===== config.mk =====
export PLATFORM = asap7
export DESIGN_NAME = cdb_arbiter
export DESIGN_NICKNAME = d
export VERILOG_FILES = /design/src/rtl/cdb_arbiter.sv
export SDC_FILE = /design/constraint.sdc
export NUM_CORES = 1
export LEC_CHECK = 0
export ABC_AREA = 1
export BUFFER_PORTS_ARGS = -buffer_cell BUFx4_ASAP7_75t_R
export CORE_MARGIN = 0.75
export CORE_UTILIZATION = 59
export CORNER = BC
export CTS_CLUSTER_SIZE = 20
export DETAILED_ROUTE_END_ITERATION = 7
export PLACE_DENSITY = 0.84
export SLEW_MARGIN = 15
export SYNTH_ARGS = -nofsm -noshare
export SYNTH_HDL_FRONTEND = slang
export SYNTH_SLANG_ARGS = --single-unit

===== constraint.sdc =====
# times in ps, capacitances in fF
create_clock -name clk_in -period 400 [get_ports clk_in]
set_input_delay 20 -clock clk_in [delete_from_list [all_inputs] [get_ports clk_in]]
set_output_delay 20 -clock clk_in [all_outputs]
set_load 1 [all_outputs]

===== src/rtl/cdb_arbiter.sv =====
// cdb_arbiter: one-entry holding slot per functional unit, round-robin grant of one
// occupied slot per cycle onto a registered common data bus.
module cdb_arbiter #(
   parameter int NUM_FU    = 5,
   parameter int DATA_W    = 32,
   parameter int ROB_IDX_W = 3
) (
   input  logic                        clk_in,
   input  logic                        rst_in,
   input  logic                        flush_in,
   input  logic [NUM_FU-1:0]           fu_valid_in,
   input  logic [NUM_FU*DATA_W-1:0]    fu_data_in,
   input  logic [NUM_FU*ROB_IDX_W-1:0] fu_rob_idx_in,
   output logic [NUM_FU-1:0]           fu_ready_out,
   output logic                        cdb_valid_out,
   output logic [DATA_W-1:0]           cdb_data_out,
   output logic [ROB_IDX_W-1:0]        cdb_rob_idx_out,
   output logic [2:0]                  cdb_fu_id_out,
   output logic                        overflow_out
);
   logic [NUM_FU-1:0]    occ_q, occ_d, grant;
   logic [DATA_W-1:0]    data_q [NUM_FU];
   logic [DATA_W-1:0]    data_d [NUM_FU];
   logic [ROB_IDX_W-1:0] rob_q [NUM_FU];
   logic [ROB_IDX_W-1:0] rob_d [NUM_FU];
   logic [2:0]           rr_q, rr_d, gnt_id, fu_id_q, fu_id_d;
   logic [3:0]           idx;
   logic                 found, ovf_q, ovf_d, valid_q, valid_d;
   logic [DATA_W-1:0]    cdb_data_q, cdb_data_d;
   logic [ROB_IDX_W-1:0] cdb_rob_q, cdb_rob_d;

   // Rotating search starting at rr; the first occupied slot wins.
   always_comb begin
      idx    = '0;
      gnt_id = '0;
      found  = 1'b0;
      for (int k = 0; k < NUM_FU; k++) begin
         idx = {1'b0, rr_q} + 4'(k);
         idx = (idx >= 4'(NUM_FU)) ? idx - 4'(NUM_FU) : idx;
         if (!found && occ_q[idx[2:0]]) begin
            found  = 1'b1;
            gnt_id = idx[2:0];
         end
      end
      grant = {{(NUM_FU-1){1'b0}}, found} << gnt_id;
   end

   assign fu_ready_out = ~occ_q | grant | {NUM_FU{flush_in}};

   // A new capture overrides the same-edge clear of a granted slot.
   always_comb begin
      occ_d  = occ_q & ~grant;
      data_d = data_q;
      rob_d  = rob_q;
      ovf_d  = ovf_q;
      for (int i = 0; i < NUM_FU; i++) begin
         if (fu_valid_in[i] && fu_ready_out[i]) begin
            occ_d[i]  = 1'b1;
            data_d[i] = fu_data_in[i*DATA_W +: DATA_W];
            rob_d[i]  = fu_rob_idx_in[i*ROB_IDX_W +: ROB_IDX_W];
         end else if (fu_valid_in[i]) begin
            ovf_d = 1'b1;
         end
      end
      if (flush_in) occ_d = '0;
   end

   assign valid_d    = found & ~flush_in;
   assign cdb_data_d = valid_d ? data_q[gnt_id] : cdb_data_q;
   assign cdb_rob_d  = valid_d ? rob_q[gnt_id] : cdb_rob_q;
   assign fu_id_d    = valid_d ? gnt_id : fu_id_q;
   assign rr_d       = !valid_d ? rr_q : (gnt_id == 3'(NUM_FU-1)) ? 3'd0 : gnt_id + 3'd1;

   always_ff @(posedge clk_in or negedge rst_in) begin
      if (!rst_in) begin
         occ_q      <= '0;
         data_q     <= '{default: '0};
         rob_q      <= '{default: '0};
         rr_q       <= '0;
         ovf_q      <= 1'b0;
         valid_q    <= 1'b0;
         cdb_data_q <= '0;
         cdb_rob_q  <= '0;
         fu_id_q    <= '0;
      end else begin
         occ_q      <= occ_d;
         data_q     <= data_d;
         rob_q      <= rob_d;
         rr_q       <= rr_d;
         ovf_q      <= ovf_d;
         valid_q    <= valid_d;
         cdb_data_q <= cdb_data_d;
         cdb_rob_q  <= cdb_rob_d;
         fu_id_q    <= fu_id_d;
      end
   end

   assign cdb_valid_out   = valid_q;
   assign cdb_data_out    = cdb_data_q;
   assign cdb_rob_idx_out = cdb_rob_q;
   assign cdb_fu_id_out   = fu_id_q;
   assign overflow_out    = ovf_q;
endmodule

Word level (Yosys, flattened, before mapping)
Index checks and enable logic that the tools add are counted.
- register bits: 223
- output and inout bits: 45
- input port bits: 183
- logic and storage cells: 109
- bitwise logic cells: 8
- eq/ne operators: 1
- $lt $le $gt $ge: 11
- reduce and logical (&&, ||, !) cells: 13
- add/subtract/negate cells: 10
- shifts and indexed selects: 1
- mux-type cells: 48
- operators with widths (operator ; number):
    32-bit binary-select mux with 3-bit select ; 1
    32-bit two-way mux ; 2
    3-bit two-way mux ; 13
    1-bit two-way mux ; 25
    3-bit by 4-bit less-than comparator with 1-bit output (second input constant) ; 5
    4-bit by 3-bit greater-or-equal comparator with 1-bit output (second input constant) ; 4
    1-bit binary-select mux with 3-bit select ; 5
    3-bit subtractor (second input constant) ; 5
    5-bit inverter ; 2
    5-bit bitwise OR ; 2
    3-bit binary-select mux with 3-bit select ; 1
    1-bit logical AND ; 9
    3-bit by 2-bit adder with 4-bit output (second input constant) ; 2
    5-bit bitwise AND ; 1
    5-bit two-way mux ; 1
    1-bit by 3-bit left shift with 5-bit output ; 1
    3-bit by 1-bit adder with 4-bit output (second input constant) ; 1
    3-bit by 3-bit adder with 4-bit output (second input constant) ; 1
    4-bit greater-or-equal comparator (second input constant) ; 1
    1-bit zero test ; 4
    3-bit inverter with 4-bit output ; 1
    3-bit by 1-bit adder with 3-bit output (second input constant) ; 1
    3-bit == test (second input constant) ; 1
    3-bit greater-or-equal comparator (second input constant) ; 1
    2 further kinds ; 2

Depth between registers and ports, before layout
Gate-level depths: netlist of run 1.
- word-level depth: 30
- depth in mapped cells: 20

Least setup slack after synthesis of run 1
OpenSTA, ideal clock, no wires.
- path kind: register to register
- start point: reg rr_q[2]
- end point: reg cdb_data_q[1], in the netlist cdb_data_out[1]
- arrival: 372.1 ps
- period minus slack after synthesis: 387.2 ps
- stages on the path, launching flop included: 18
- setup slack: 12.8 ps
- path through: DFFASRHQNx1 BUFx3 XNOR2x2 NOR2x1 NOR2x1 OAI21x1 AOI21x1 NAND2x2 NOR2x2 NAND2x2 NOR3x1 NOR2x2 BUFx6f INVx2 BUFx3 AOI21x1 NOR3x1 OAI21x1
- longest elaborated chain between the ends: 21
- RTL lines (element ; line ; text):
    start, declared ; 26 ; logic [2:0] rr_q, rr_d, gnt_id, fu_id_q, fu_id_d;
    start signal, assigned ; 89 ; rr_q <= rr_d;
    parallel branches: the longest is 21 deep, another holds 3-bit by 1-bit adder with 4-bit output ; -- ;
    end signal, assigned ; 92 ; cdb_data_q <= cdb_data_d;
    end, declared ; 29 ; logic [DATA_W-1:0] cdb_data_q, cdb_data_d;
Several ways; the timed one is not identified. The select of a mux whose other input is x is not followed.
A chain may end at the register's enable or synchronous reset.

Worst setup path after layout of run 1
- start point: reg rr_q[0]
- end point: reg cdb_data_q[20], in the netlist cdb_data_out[20]
Same word-level chain as after synthesis.

==> results of run 1 <==
==> worst register-to-register path: stages (launching register included) <==
cell	delay, ps
DFFASRHQNx1_ASAP7_75t_R	48
BUFx6f_ASAP7_75t_R	20
XNOR2x2_ASAP7_75t_R	33
NOR2x1_ASAP7_75t_R	15
NOR2x1_ASAP7_75t_R	14
OAI21x1_ASAP7_75t_R	17
AOI21x1_ASAP7_75t_R	15
NAND2x2_ASAP7_75t_R	16
NOR2x2_ASAP7_75t_R	13
BUFx6f_ASAP7_75t_R	18
NAND3x1_ASAP7_75t_R	15
NAND2x2_ASAP7_75t_R	11
BUFx3_ASAP7_75t_R	16
BUFx6f_ASAP7_75t_R	19
OAI21x1_ASAP7_75t_R	122
AOI21x1_ASAP7_75t_R	18
NOR3x1_ASAP7_75t_R	16
OAI21x1_ASAP7_75t_R	9
==> layer usage <==
metal	part of all wire	vias up	track usage
M7	0.00071	-	0
M6	0.00014	2	0
M5	0.065	2	0.02956
M4	0.12	389	0.02615
M3	0.57	2095	0.4008
M2	0.24	10287	0.3220
M1	-	6703	-
==> cell usage in the layout, fill, tap and decap left out, types with 26 or more instances in the layout <==
cell,instances
AO21x1_ASAP7_75t_R,47
DFFASRHQNx1_ASAP7_75t_R,223
BUFx4_ASAP7_75t_R,230
BUFx8_ASAP7_75t_R,26
OA21x2_ASAP7_75t_R,37
BUFx3_ASAP7_75t_R,67
NAND2x1_ASAP7_75t_R,234
NAND3x1_ASAP7_75t_R,108
TIEHIx1_ASAP7_75t_R,223
NOR2x1_ASAP7_75t_R,68
BUFx2_ASAP7_75t_R,707
OAI21x1_ASAP7_75t_R,196
BUFx6f_ASAP7_75t_R,27
AOI21x1_ASAP7_75t_R,121
INVx1_ASAP7_75t_R,203
NOR3x1_ASAP7_75t_R,41
==> sequential cells by signal (all words and copies together), names as in the netlist <==
name             cells
occ_q                5
data_q             160
rob_q               15
cdb_valid_out        1
overflow_out         1
rr_q                 3
cdb_data_out        32
cdb_rob_idx_out      3
cdb_fu_id_out        3
==> cells by family (layout without fill, tap and decap cells) <==
family          after synthesis  in the layout
other cells                   1            223
simple gates                487            487
flops                       223            223
compound gates              406            406
xor+xnor                      4              4
buf+inv                     309           1287
==> path summary, 6_finish.rpt <==
kind | startpoint | endpoint | slack, ps | depth (start not counted)
max | rr_q[0] | cdb_data_out[20] | -43 | 17
min | fu_valid_in[0] | data_q[136] | 3 | 3
max reg2reg | rr_q[0] | cdb_data_out[20] | -43 | 17
min reg2reg | data_q[46] | data_q[46] | 38 | 1
max in group asynchronous | rst_in | rr_q[2] | 303 | 5
min in group asynchronous | rst_in | data_q[99] | 4 | 5
==> final cells by class <==
| type | instances | area share |
|---|---|---|
| Clock buffer | 44 | 0.02250 |
| Sequential cell | 223 | 0.2799 |
| Tap cell | 136 | 0.01313 |
| Multi-Input combinational cell | 897 | 0.3377 |
| Inverter | 215 | 0.03172 |
| Tie cell | 223 | 0.03230 |
| Timing Repair Buffer | 1027 | 0.2824 |
| Clock inverter | 1 | 0.0002414 |
==> stage by stage <==
step | setup WS, ps | cells
3_3_place_gp | -1.660 | 1979
4_1_cts | 0.3653 | 2455
3_5_place_dp | -8.923 | 1979
2_1_floorplan | 12.81 | 1652
5_1_grt | -30.15 | 2766
6_report | -42.94 | 2766
==> what timing repair did <==
action,CTS,global route
gates resized for setup,13,33
setup buffers,20,25
hold endpoints to repair,243,175
setup endpoints to repair,114,128
pin swaps,19,39
hold buffers,410,286
cloned,1,2
==> results.txt, run 1 <==
- Result of the run: finished, violations left
- The final reports fail on negative setup slack.
- For the worst setup path, the data required time is approximately 470 ps.
* Data arrival time at the worst-slack endpoint: roughly 500 ps
- At the end of the flow, the number of nets in the layout was ~2,800.
* Aggregate negative setup slack: -1253 ps
- In this run, the number of DRC markers left after iteration 0 of detailed routing was ~460.
- Dominant combinational cell family by area after synthesis: simple AND/OR/NAND/NOR gates
* Clk pin slew, worst setup/hold paths: around 13 ps
* Residual DRC: 0
- CP max stage delay: slightly below 50 ps
* Crit. End Element: register
* Reported max-cap violation count: 0
- Counting every sink on the clock net gives 223.
- Traced cell by cell, the critical path runs through BUFx6f > XNOR2x2 > NOR2x1 > NOR2x1 > OAI21x1 > AOI21x1 > NAND2x2 > NOR2x2 > BUFx6f > NAND3x1 > NAND2x2 > BUFx3 > BUFx6f > OAI21x1 > AOI21x1 > NOR3x1 > OAI21x1.
* Wire length after detailed routing: between 7000 and 8000 um
* Starting Density: 0.5963
- Clock H-tree levels: 1
* Synth top area cells: DFFASRHQNx1_ASAP7_75t_R, OAI21x1_ASAP7_75t_R, NAND2x1_ASAP7_75t_R, NAND3x1_ASAP7_75t_R, AOI21x1_ASAP7_75t_R
- Most frequent cells after synthesis: NAND2x1_ASAP7_75t_R, DFFASRHQNx1_ASAP7_75t_R, INVx1_ASAP7_75t_R
* Worst setup path category: reg2reg
* Placement Rows: a little under 70
- M4 wire len: ~850 um
- Ratio of cells with drive above 1 in the final layout: 0.4407
- Clock insertion delay at the later pin of the skew report: approximately 80 ps
- Flops & latches, synth: 223
* Horizontal extent of the die: approximately 20 um
* Distinct cell type count of the synthesized netlist: 30
- Unrepaired setup endpoints after global routing: yes
- Startpoint type of the worst setup path: register
- Setup violation total in the final timing report: 91
- Sequential fraction of the synthesis area: 0.4181
- Hold Slack: roughly 2.6 ps
* Storage element area: 84.53 um2
- Final Cycle Share: 1.107
- In this run the vertical extent of the chip is around 20 um.
- Maximum clock rate: 2258 MHz
- Kind of cell adding the most delay to the critical path: compound AO/OA/AOI/OAI gates
* Clock tree skew after final layout: around 5.3 ps
* CTS tree: done
- The routed layout has about 19,000 vias.
* Finished layout cell area: roughly 300 um2
* Area fraction in compound gates after synthesis: 0.2254
- After technology mapping, the gate count stands at roughly 1,400.
- Adder-Cell Fraction of Synth Area: 0
- Routability-driven placement finished with a final weighted congestion of 0.5708.
- Summed over all instances, the cell type with the most area after synthesis is DFFASRHQNx1_ASAP7_75t_R.
- Transition time of the tightest slew-check pin: slightly below 300 ps
- Number of top-level pins: approximately 230
- M2 WL: roughly 1700 um
* Synthesized-area fraction occupied by and/or/nand/nor cells: 0.2698
- Clock tree synthesis selected as its root buffer the cell BUFx4_ASAP7_75t_R.
- The most used flip-flop cell after synthesis is DFFASRHQNx1_ASAP7_75t_R.
- After synthesis, the share of flip-flops with an asynchronous set or reset is 1.000.
- Worst path slowest cell: DFFASRHQNx1_ASAP7_75t_R
- Detailed routing placed a total of between 4000 and 5000 um of wire on M3.
- The number of global-route vias before repair is 16,201.
* Core Footprint: ~340 um2
- Area of the multi-input gates: 102.0 um2
* Placed Instance Area: around 240 um2
- Number of pins exceeding their max-slew limit in the final report: 0
* Remaining antenna violation count: 0
* Number of clock buffers inserted by TritonCTS: 26
* First-pass GRT wire length: approximately 8400 um
- The filler cells instantiated in the layout total just under 1,000.
- Of the total synthesized cell area, the portion taken by XOR and XNOR cells is 0.003173.
* Relative slew slack: 0.09927
* Min setup slack post-route: -42.94 ps
- Summed over all layers, the global routing overflow is 0.
* Hold crit path type: in2reg
* Count of yosys warnings during synthesis: 1
* Most common cell in the netlist: NAND2x1_ASAP7_75t_R
- Final hold violation count: 0
- The first detailed-routing pass took 4 iterations.
* Final core utilization: 0.8906
* Pin count of the biggest net entering global routing: 76
* Area added between synthesis and finish: 49.34%
* Vias per std cell: 7.042
- Aggregate global-route resource usage: 0.1624
- Die Footprint: about 400 um2
- The number of buffers and inverters on the critical path is 4.
- Clock tree buffer depth: 3
- The HPWL after detailed placement is ~3300 um.
* Mean routed wirelength per cell: 2.554 um
- Final min period: around 440 ps
* Max Fanout on Critical Path: 70
- A synthesized cell averages roughly 0.14 um2.
- Port buffering added 227 buffers.
* Ant. Diodes: 0
- Portion of synthesized cell area occupied by the leading cell type: 0.4181
- The cell area that synthesis handed to floorplanning was between 200 and 250 um2.
Power of run 1 is not shown: default switching activity piles up to over one toggle a cycle in this logic, so the estimate is an artifact.
==> inputs of run 2 (changes only) <==
--- a/config.mk
+++ b/config.mk
@@ -5,14 +5,13 @@
 export SDC_FILE = /design/constraint.sdc
 export NUM_CORES = 1
 export LEC_CHECK = 0
-export ABC_AREA = 1
 export BUFFER_PORTS_ARGS = -buffer_cell BUFx4_ASAP7_75t_R
 export CORE_MARGIN = 0.75
-export CORE_UTILIZATION = 59
+export CORE_UTILIZATION = 57
 export CORNER = BC
 export CTS_CLUSTER_SIZE = 20
 export DETAILED_ROUTE_END_ITERATION = 7
-export PLACE_DENSITY = 0.84
+export PLACE_DENSITY = 0.83
 export SLEW_MARGIN = 15
 export SYNTH_ARGS = -nofsm -noshare
 export SYNTH_HDL_FRONTEND = slang
==> run 2 against run 1 <==
Effect of this change:
- the flow still finishes with violations (negative setup slack)
- first-iteration DRC count is 5.6% lower
- maximum frequency up 6.3%
- cell area decreased by 11%
- non-clock buffer count shrank 54
- clock skew increased by 0.98 ps
- highest routed layer unchanged
==> results.txt, run 2 <==
- Fillers: 810 (was 986)
- The number of nets with antenna violations after routing was 0 (unchanged).
- The wire length per cell is 2.495 um (was 2.554 um).
- The CTS tree is done (unchanged).
- Worst hold path cell count: 5 (was 3)
- The via count was 17,424 (was 19,478).
* Portion of synthesized cell area occupied by the leading cell type: 0.4937 (was 0.4181)
- The die span in x was 18.83 um (was 20.01 um).
* Failing checks: negative setup slack (unchanged)
- The most common cell after layout, fill and taps aside was BUFx2_ASAP7_75t_R (unchanged).
- Clock insertion delay at the later pin of the skew report: 74 ps (was 80 ps)
- Hold path startpoint: fu_data_in[145] (was fu_valid_in[0])
* Detail Route M3 WL: 3367 um (was 4044 um)
- The worst setup slack for register-to-register paths is -16 ps (was -43 ps).
* Cell type with the highest aggregate area in the netlist: DFFASRHQNx1_ASAP7_75t_R (unchanged)
* Transition time of the tightest slew-check pin: 179.0 ps (was 288.2 ps)
* Final core utilization: 0.9104 (was 0.8906)
- Unrepaired setup endpoints after global routing: yes (unchanged).
- Summed over all nets, the switching power comes to about 0.0026 W.
* First-iteration detailed-routing DRC count: 435 (was 461)
- The post-CTS clock slew at the launch and capture registers of the worst setup and hold paths came to 14 ps (was 13 ps).
* Post-layout nets: 2,492 (was 2,796)
- Register share of total power: 0.233
- The share of total power dissipated in combinational logic is 0.652.
- The final count of negative-setup-slack endpoints came to 78 (was 91).
- The maximum clock rate is 2401 MHz (was 2258 MHz).
- Sequential fraction of the synthesis area: 0.4937 (was 0.4181)
* Max Fanout on Critical Path: 35 (was 70)
- The final number of hold-violating endpoints came to 0 (unchanged).
* Most common cell in the netlist: DFFASRHQNx1_ASAP7_75t_R (was NAND2x1_ASAP7_75t_R)
- Number of flip-flops in the largest register: 160 (unchanged)
- GP Congestion: 0.6012 (was 0.5708)
- Aggregate global-route resource usage: 0.1543 (was 0.1624)
- The pin count of the biggest net entering global routing came to 101 (was 76).
- The relative area change from synthesis to final layout was 56.28% (was 49.34%).
- The fraction of the mapped netlist area in compound gates was 0.2514 (was 0.2254).
* Most used cells in the layout excluding fill and tap cells: BUFx2_ASAP7_75t_R, BUFx4_ASAP7_75t_R, DFFASRHQNx1_ASAP7_75t_R, TIEHIx1_ASAP7_75t_R, AO21x1_ASAP7_75t_R (was BUFx2_ASAP7_75t_R, NAND2x1_ASAP7_75t_R, BUFx4_ASAP7_75t_R)
* Total half-perimeter wirelength after legalization and detailed placement: 2867 um (was 3296 um)
- Number of clock buffers inserted by TritonCTS: 26 (unchanged)
- Clock H-tree levels: 1 (unchanged)
* CP Data Required Time: 458 ps (was 469 ps)
* Worst reg2reg path endpoint: cdb_data_out[16] (was cdb_data_out[20])
- The first-pass GRT wire length came to 7135 um (was 8359 um).
- Data arrival time at the worst-slack endpoint: 474 ps (was 512 ps)
- The internal portion of the total power is about 0.0039 W.
* Synthesized cell area: 171.2 um2 (was 202.2 um2)
* Final min period: 416.5 ps (was 442.9 ps)
* Reported max-cap violation count: 0 (unchanged)
- The ratio of routed vias to standard cells is 7.106 (was 7.042).
- Across the VDD grid, the largest voltage drop is ~11,000 uV.
- The endpoint of the worst hold-timing path was data_q[17] (was data_q[136]).
- Synth top area cells: DFFASRHQNx1_ASAP7_75t_R, AO21x1_ASAP7_75t_R, OA21x2_ASAP7_75t_R, AND2x2_ASAP7_75t_R, NAND2x1_ASAP7_75t_R (was DFFASRHQNx1_ASAP7_75t_R, OAI21x1_ASAP7_75t_R, NAND2x1_ASAP7_75t_R, NAND3x1_ASAP7_75t_R, AOI21x1_ASAP7_75t_R)
* Worst setup path category: reg2reg (unchanged)
- Aggregate negative setup slack: -462.2 ps (was -1253 ps)
- Share of total power consumed by net switching: 0.4000
* Count of buffers from port buffering: 227 (unchanged)
* Synth Instances: 1,172 (was 1,430)
* Dominant combinational cell family by area after synthesis: compound AO/OA/AOI/OAI gates (was simple AND/OR/NAND/NOR gates)
* Starting Density: 0.5825 (was 0.5963)
- The synthesized area divided by synthesized cell count is 0.1461 um2 (was 0.1414 um2).
* Dominant synthesized flop cell: DFFASRHQNx1_ASAP7_75t_R (unchanged)
* Min setup slack post-route: -16.49 ps (was -42.94 ps)
- Sequence of cells on the critical path: BUFx6f > BUFx6f > BUFx4f > AO21x1 > OA211x2 > NOR3x2 > BUFx3 > AO32x1 > AO21x2 > OR3x2 > BUFx3 > BUFx3 > BUFx12f > AND2x4 > OA21x2 > AO21x1 > OAI22x1 (was BUFx6f > XNOR2x2 > NOR2x1 > NOR2x1 > OAI21x1 > AOI21x1 > NAND2x2 > NOR2x2 > BUFx6f > NAND3x1 > NAND2x2 > BUFx3 > BUFx6f > OAI21x1 > AOI21x1 > NOR3x1 > OAI21x1).
- Adder-Cell Fraction of Synth Area: 0 (unchanged)
- Number of top-level pins: 228 (unchanged)
* Length of the first detailed-routing pass in iterations: 4 (unchanged)
- The routed length on M2 is 1505 um (was 1705 um).
- Relative slew slack: 0.4406 (was 0.09927)
* Number of pins exceeding their max-slew limit in the final report: 0 (unchanged)
* Hold Slack: 1.979 ps (was 2.623 ps)
- Clock power frac: 0.115
* Residual DRC: 0 (unchanged)
- Synthesized-area fraction occupied by and/or/nand/nor cells: 0.1798 (was 0.2698)
- Number of global-route vias before repair: 14,077 (was 16,201)
- Clk Tree Root Cell: BUFx4_ASAP7_75t_R (unchanged)
- The startpoint type of the worst setup path was a register (unchanged).
* M4 wire len: 862 um (was 848 um)
- Leakage power: between 100 and 150 nW
- The fraction of synthesized cell area in xor and xnor cells was 0.004683 (was 0.003173).
* Overflow after GRT: 0 (unchanged)
- Ratio of cells with drive above 1 in the final layout: 0.5774 (was 0.4407)
* Flops & latches, synth: 223 (unchanged)
* Crit. End Element: register (unchanged)
* Clock tree skew after final layout: 6.246 ps (was 5.269 ps)
- The most flop-heavy register is data_q (unchanged).
- The delay of the slowest critical-path stage is 43 ps (was 48 ps).
* Count of yosys warnings during synthesis: 1 (unchanged)
- The number of sinks driven by the clock tree is 223 (unchanged).
- Result of the run: finished, violations left (unchanged).
- The depth of the worst register-to-register path came to 17 (unchanged).
- Most frequent cells after synthesis: DFFASRHQNx1_ASAP7_75t_R, AO21x1_ASAP7_75t_R, OA21x2_ASAP7_75t_R (was NAND2x1_ASAP7_75t_R, DFFASRHQNx1_ASAP7_75t_R, INVx1_ASAP7_75t_R).
- Power spread over the standard cell area amounts to ~24,000 mW/mm2.
* Final Cycle Share: 1.041 (was 1.107)
* RR Startpoint: rr_q[2] (was rr_q[0])
* Die height: 18.83 um (was 20.01 um)
- The area inside the core boundary was 293.9 um2 (was 339.1 um2).
- The die outline area is 354.6 um2 (was 400.5 um2).
- The number of buffers on the longest clock path was 3 (unchanged).
- Wire length after detailed routing: 6117 um (was 7065 um)
- The type of the worst min-delay path is in2reg (unchanged).
- Distinct cell type count of the synthesized netlist: 38 (was 30)
* Synth async-reset ratio: 1.000 (unchanged)
- Ant. Diodes: 0 (unchanged)
* Cell seen most often among critical-path stages: BUFx3_ASAP7_75t_R
* Placement Rows: 63 (was 68)
* Post-placement worst setup slack: -4.193 ps (was -8.923 ps)
* Worst path slowest cell: DFFASRHQNx1_ASAP7_75t_R (unchanged)
-- run 2: cell types whose count changed in the layout (fill, tap and decap cells not counted), moves of 37 or more --
cell                 previous run  this run
NAND3x1_ASAP7_75t_R           108         1
AO21x2_ASAP7_75t_R              0        46
AO21x1_ASAP7_75t_R             47       181
INVx1_ASAP7_75t_R             203        84
OAI21x1_ASAP7_75t_R           196         8
NAND2x1_ASAP7_75t_R           234        83
AOI21x1_ASAP7_75t_R           121         5
NOR3x1_ASAP7_75t_R             41         1
OA21x2_ASAP7_75t_R             37       117
BUFx2_ASAP7_75t_R             707       670
AND2x2_ASAP7_75t_R              5        91
-- run 2: how the worst max path moves through the flow --
stage	from	to	cells past startpoint
CTS	rr_q[0]	fu_ready_out[2]	14
global placement	rr_q[1]	data_q[87]	12
floorplan	rr_q[1]	data_q[132]	15
global route	rr_q[2]	cdb_data_out[16]	17
detailed placement	rr_q[1]	data_q[87]	12
finish	rr_q[2]	cdb_data_out[16]	17
-- run 2: critical path: cells and delay by family, from the launching register on --
kind,cells,cell delay [ps]
AO/OA/AOI/OAI,7,130
buffers and inverters,7,122
flip-flops,1,43
AND/OR/NAND/NOR,3,71
-- run 2: cells by family after synthesis --
logic type             after synthesis
AO/OA/AOI/OAI                      419
AND/OR/NAND/NOR                    345
flip-flops                         223
buffers and inverters              179
XOR/XNOR                             5
other                                1
-- run 2: per-layer routing --
layer | part of all wire | up-vias | GRT usage
M6 | 0 | 2 | 0
M5 | 0.061 | 2 | 0.04537
M7 | 0.0011 | - | 0
M2 | 0.25 | 9012 | 0.3226
M1 | - | 5958 | -
M4 | 0.14 | 323 | 0.03214
M3 | 0.55 | 2127 | 0.3501
-- run 2: metrics by stage --
step | cell area (um2) | total power, W | std cells
floorplan | 180.9 | 0.004444 | 1394
global placement | 204.5 | 0.004925 | 1700
detailed placement | 204.5 | 0.004959 | 1700
CTS | 240.5 | 0.006018 | 2126
global route | 267.6 | 0.006658 | 2452
finish | 267.6 | 0.006548 | 2452
-- run 2: final cells by class --
cell class	count	area (um2)	share of cell area
flip-flops and latches	223	84.53	0.3159
well taps	126	3.674	0.01373
clock buffers	45	6.998	0.02615
multi-input cells	770	76.63	0.2864
tie cells	223	9.754	0.03645
inverters	92	4.170	0.01558
repair buffers	973	81.82	0.3058
-- run 2: power by group through the flow --
stage	Clock (W)	Combinational [W]	Sequential, W
detailed placement	0	0.00345	0.00151
global placement	0	0.00342	0.00151
floorplan	0	0.00297	0.00147
CTS	0.000733	0.00379	0.00149
finish	0.000755	0.00427	0.00152
global route	0.000774	0.00435	0.00153
-- run 2: repair_timing --
item                       CTS  global route
setup buffers               24            14
setup endpoints to repair   70           126
gates cloned                 2             5
hold endpoints to repair   278           244
hold buffers               355           307
pin swaps                   21            13
gates resized for setup     23            52
Note: power is estimated with default switching activity, not from simulation.
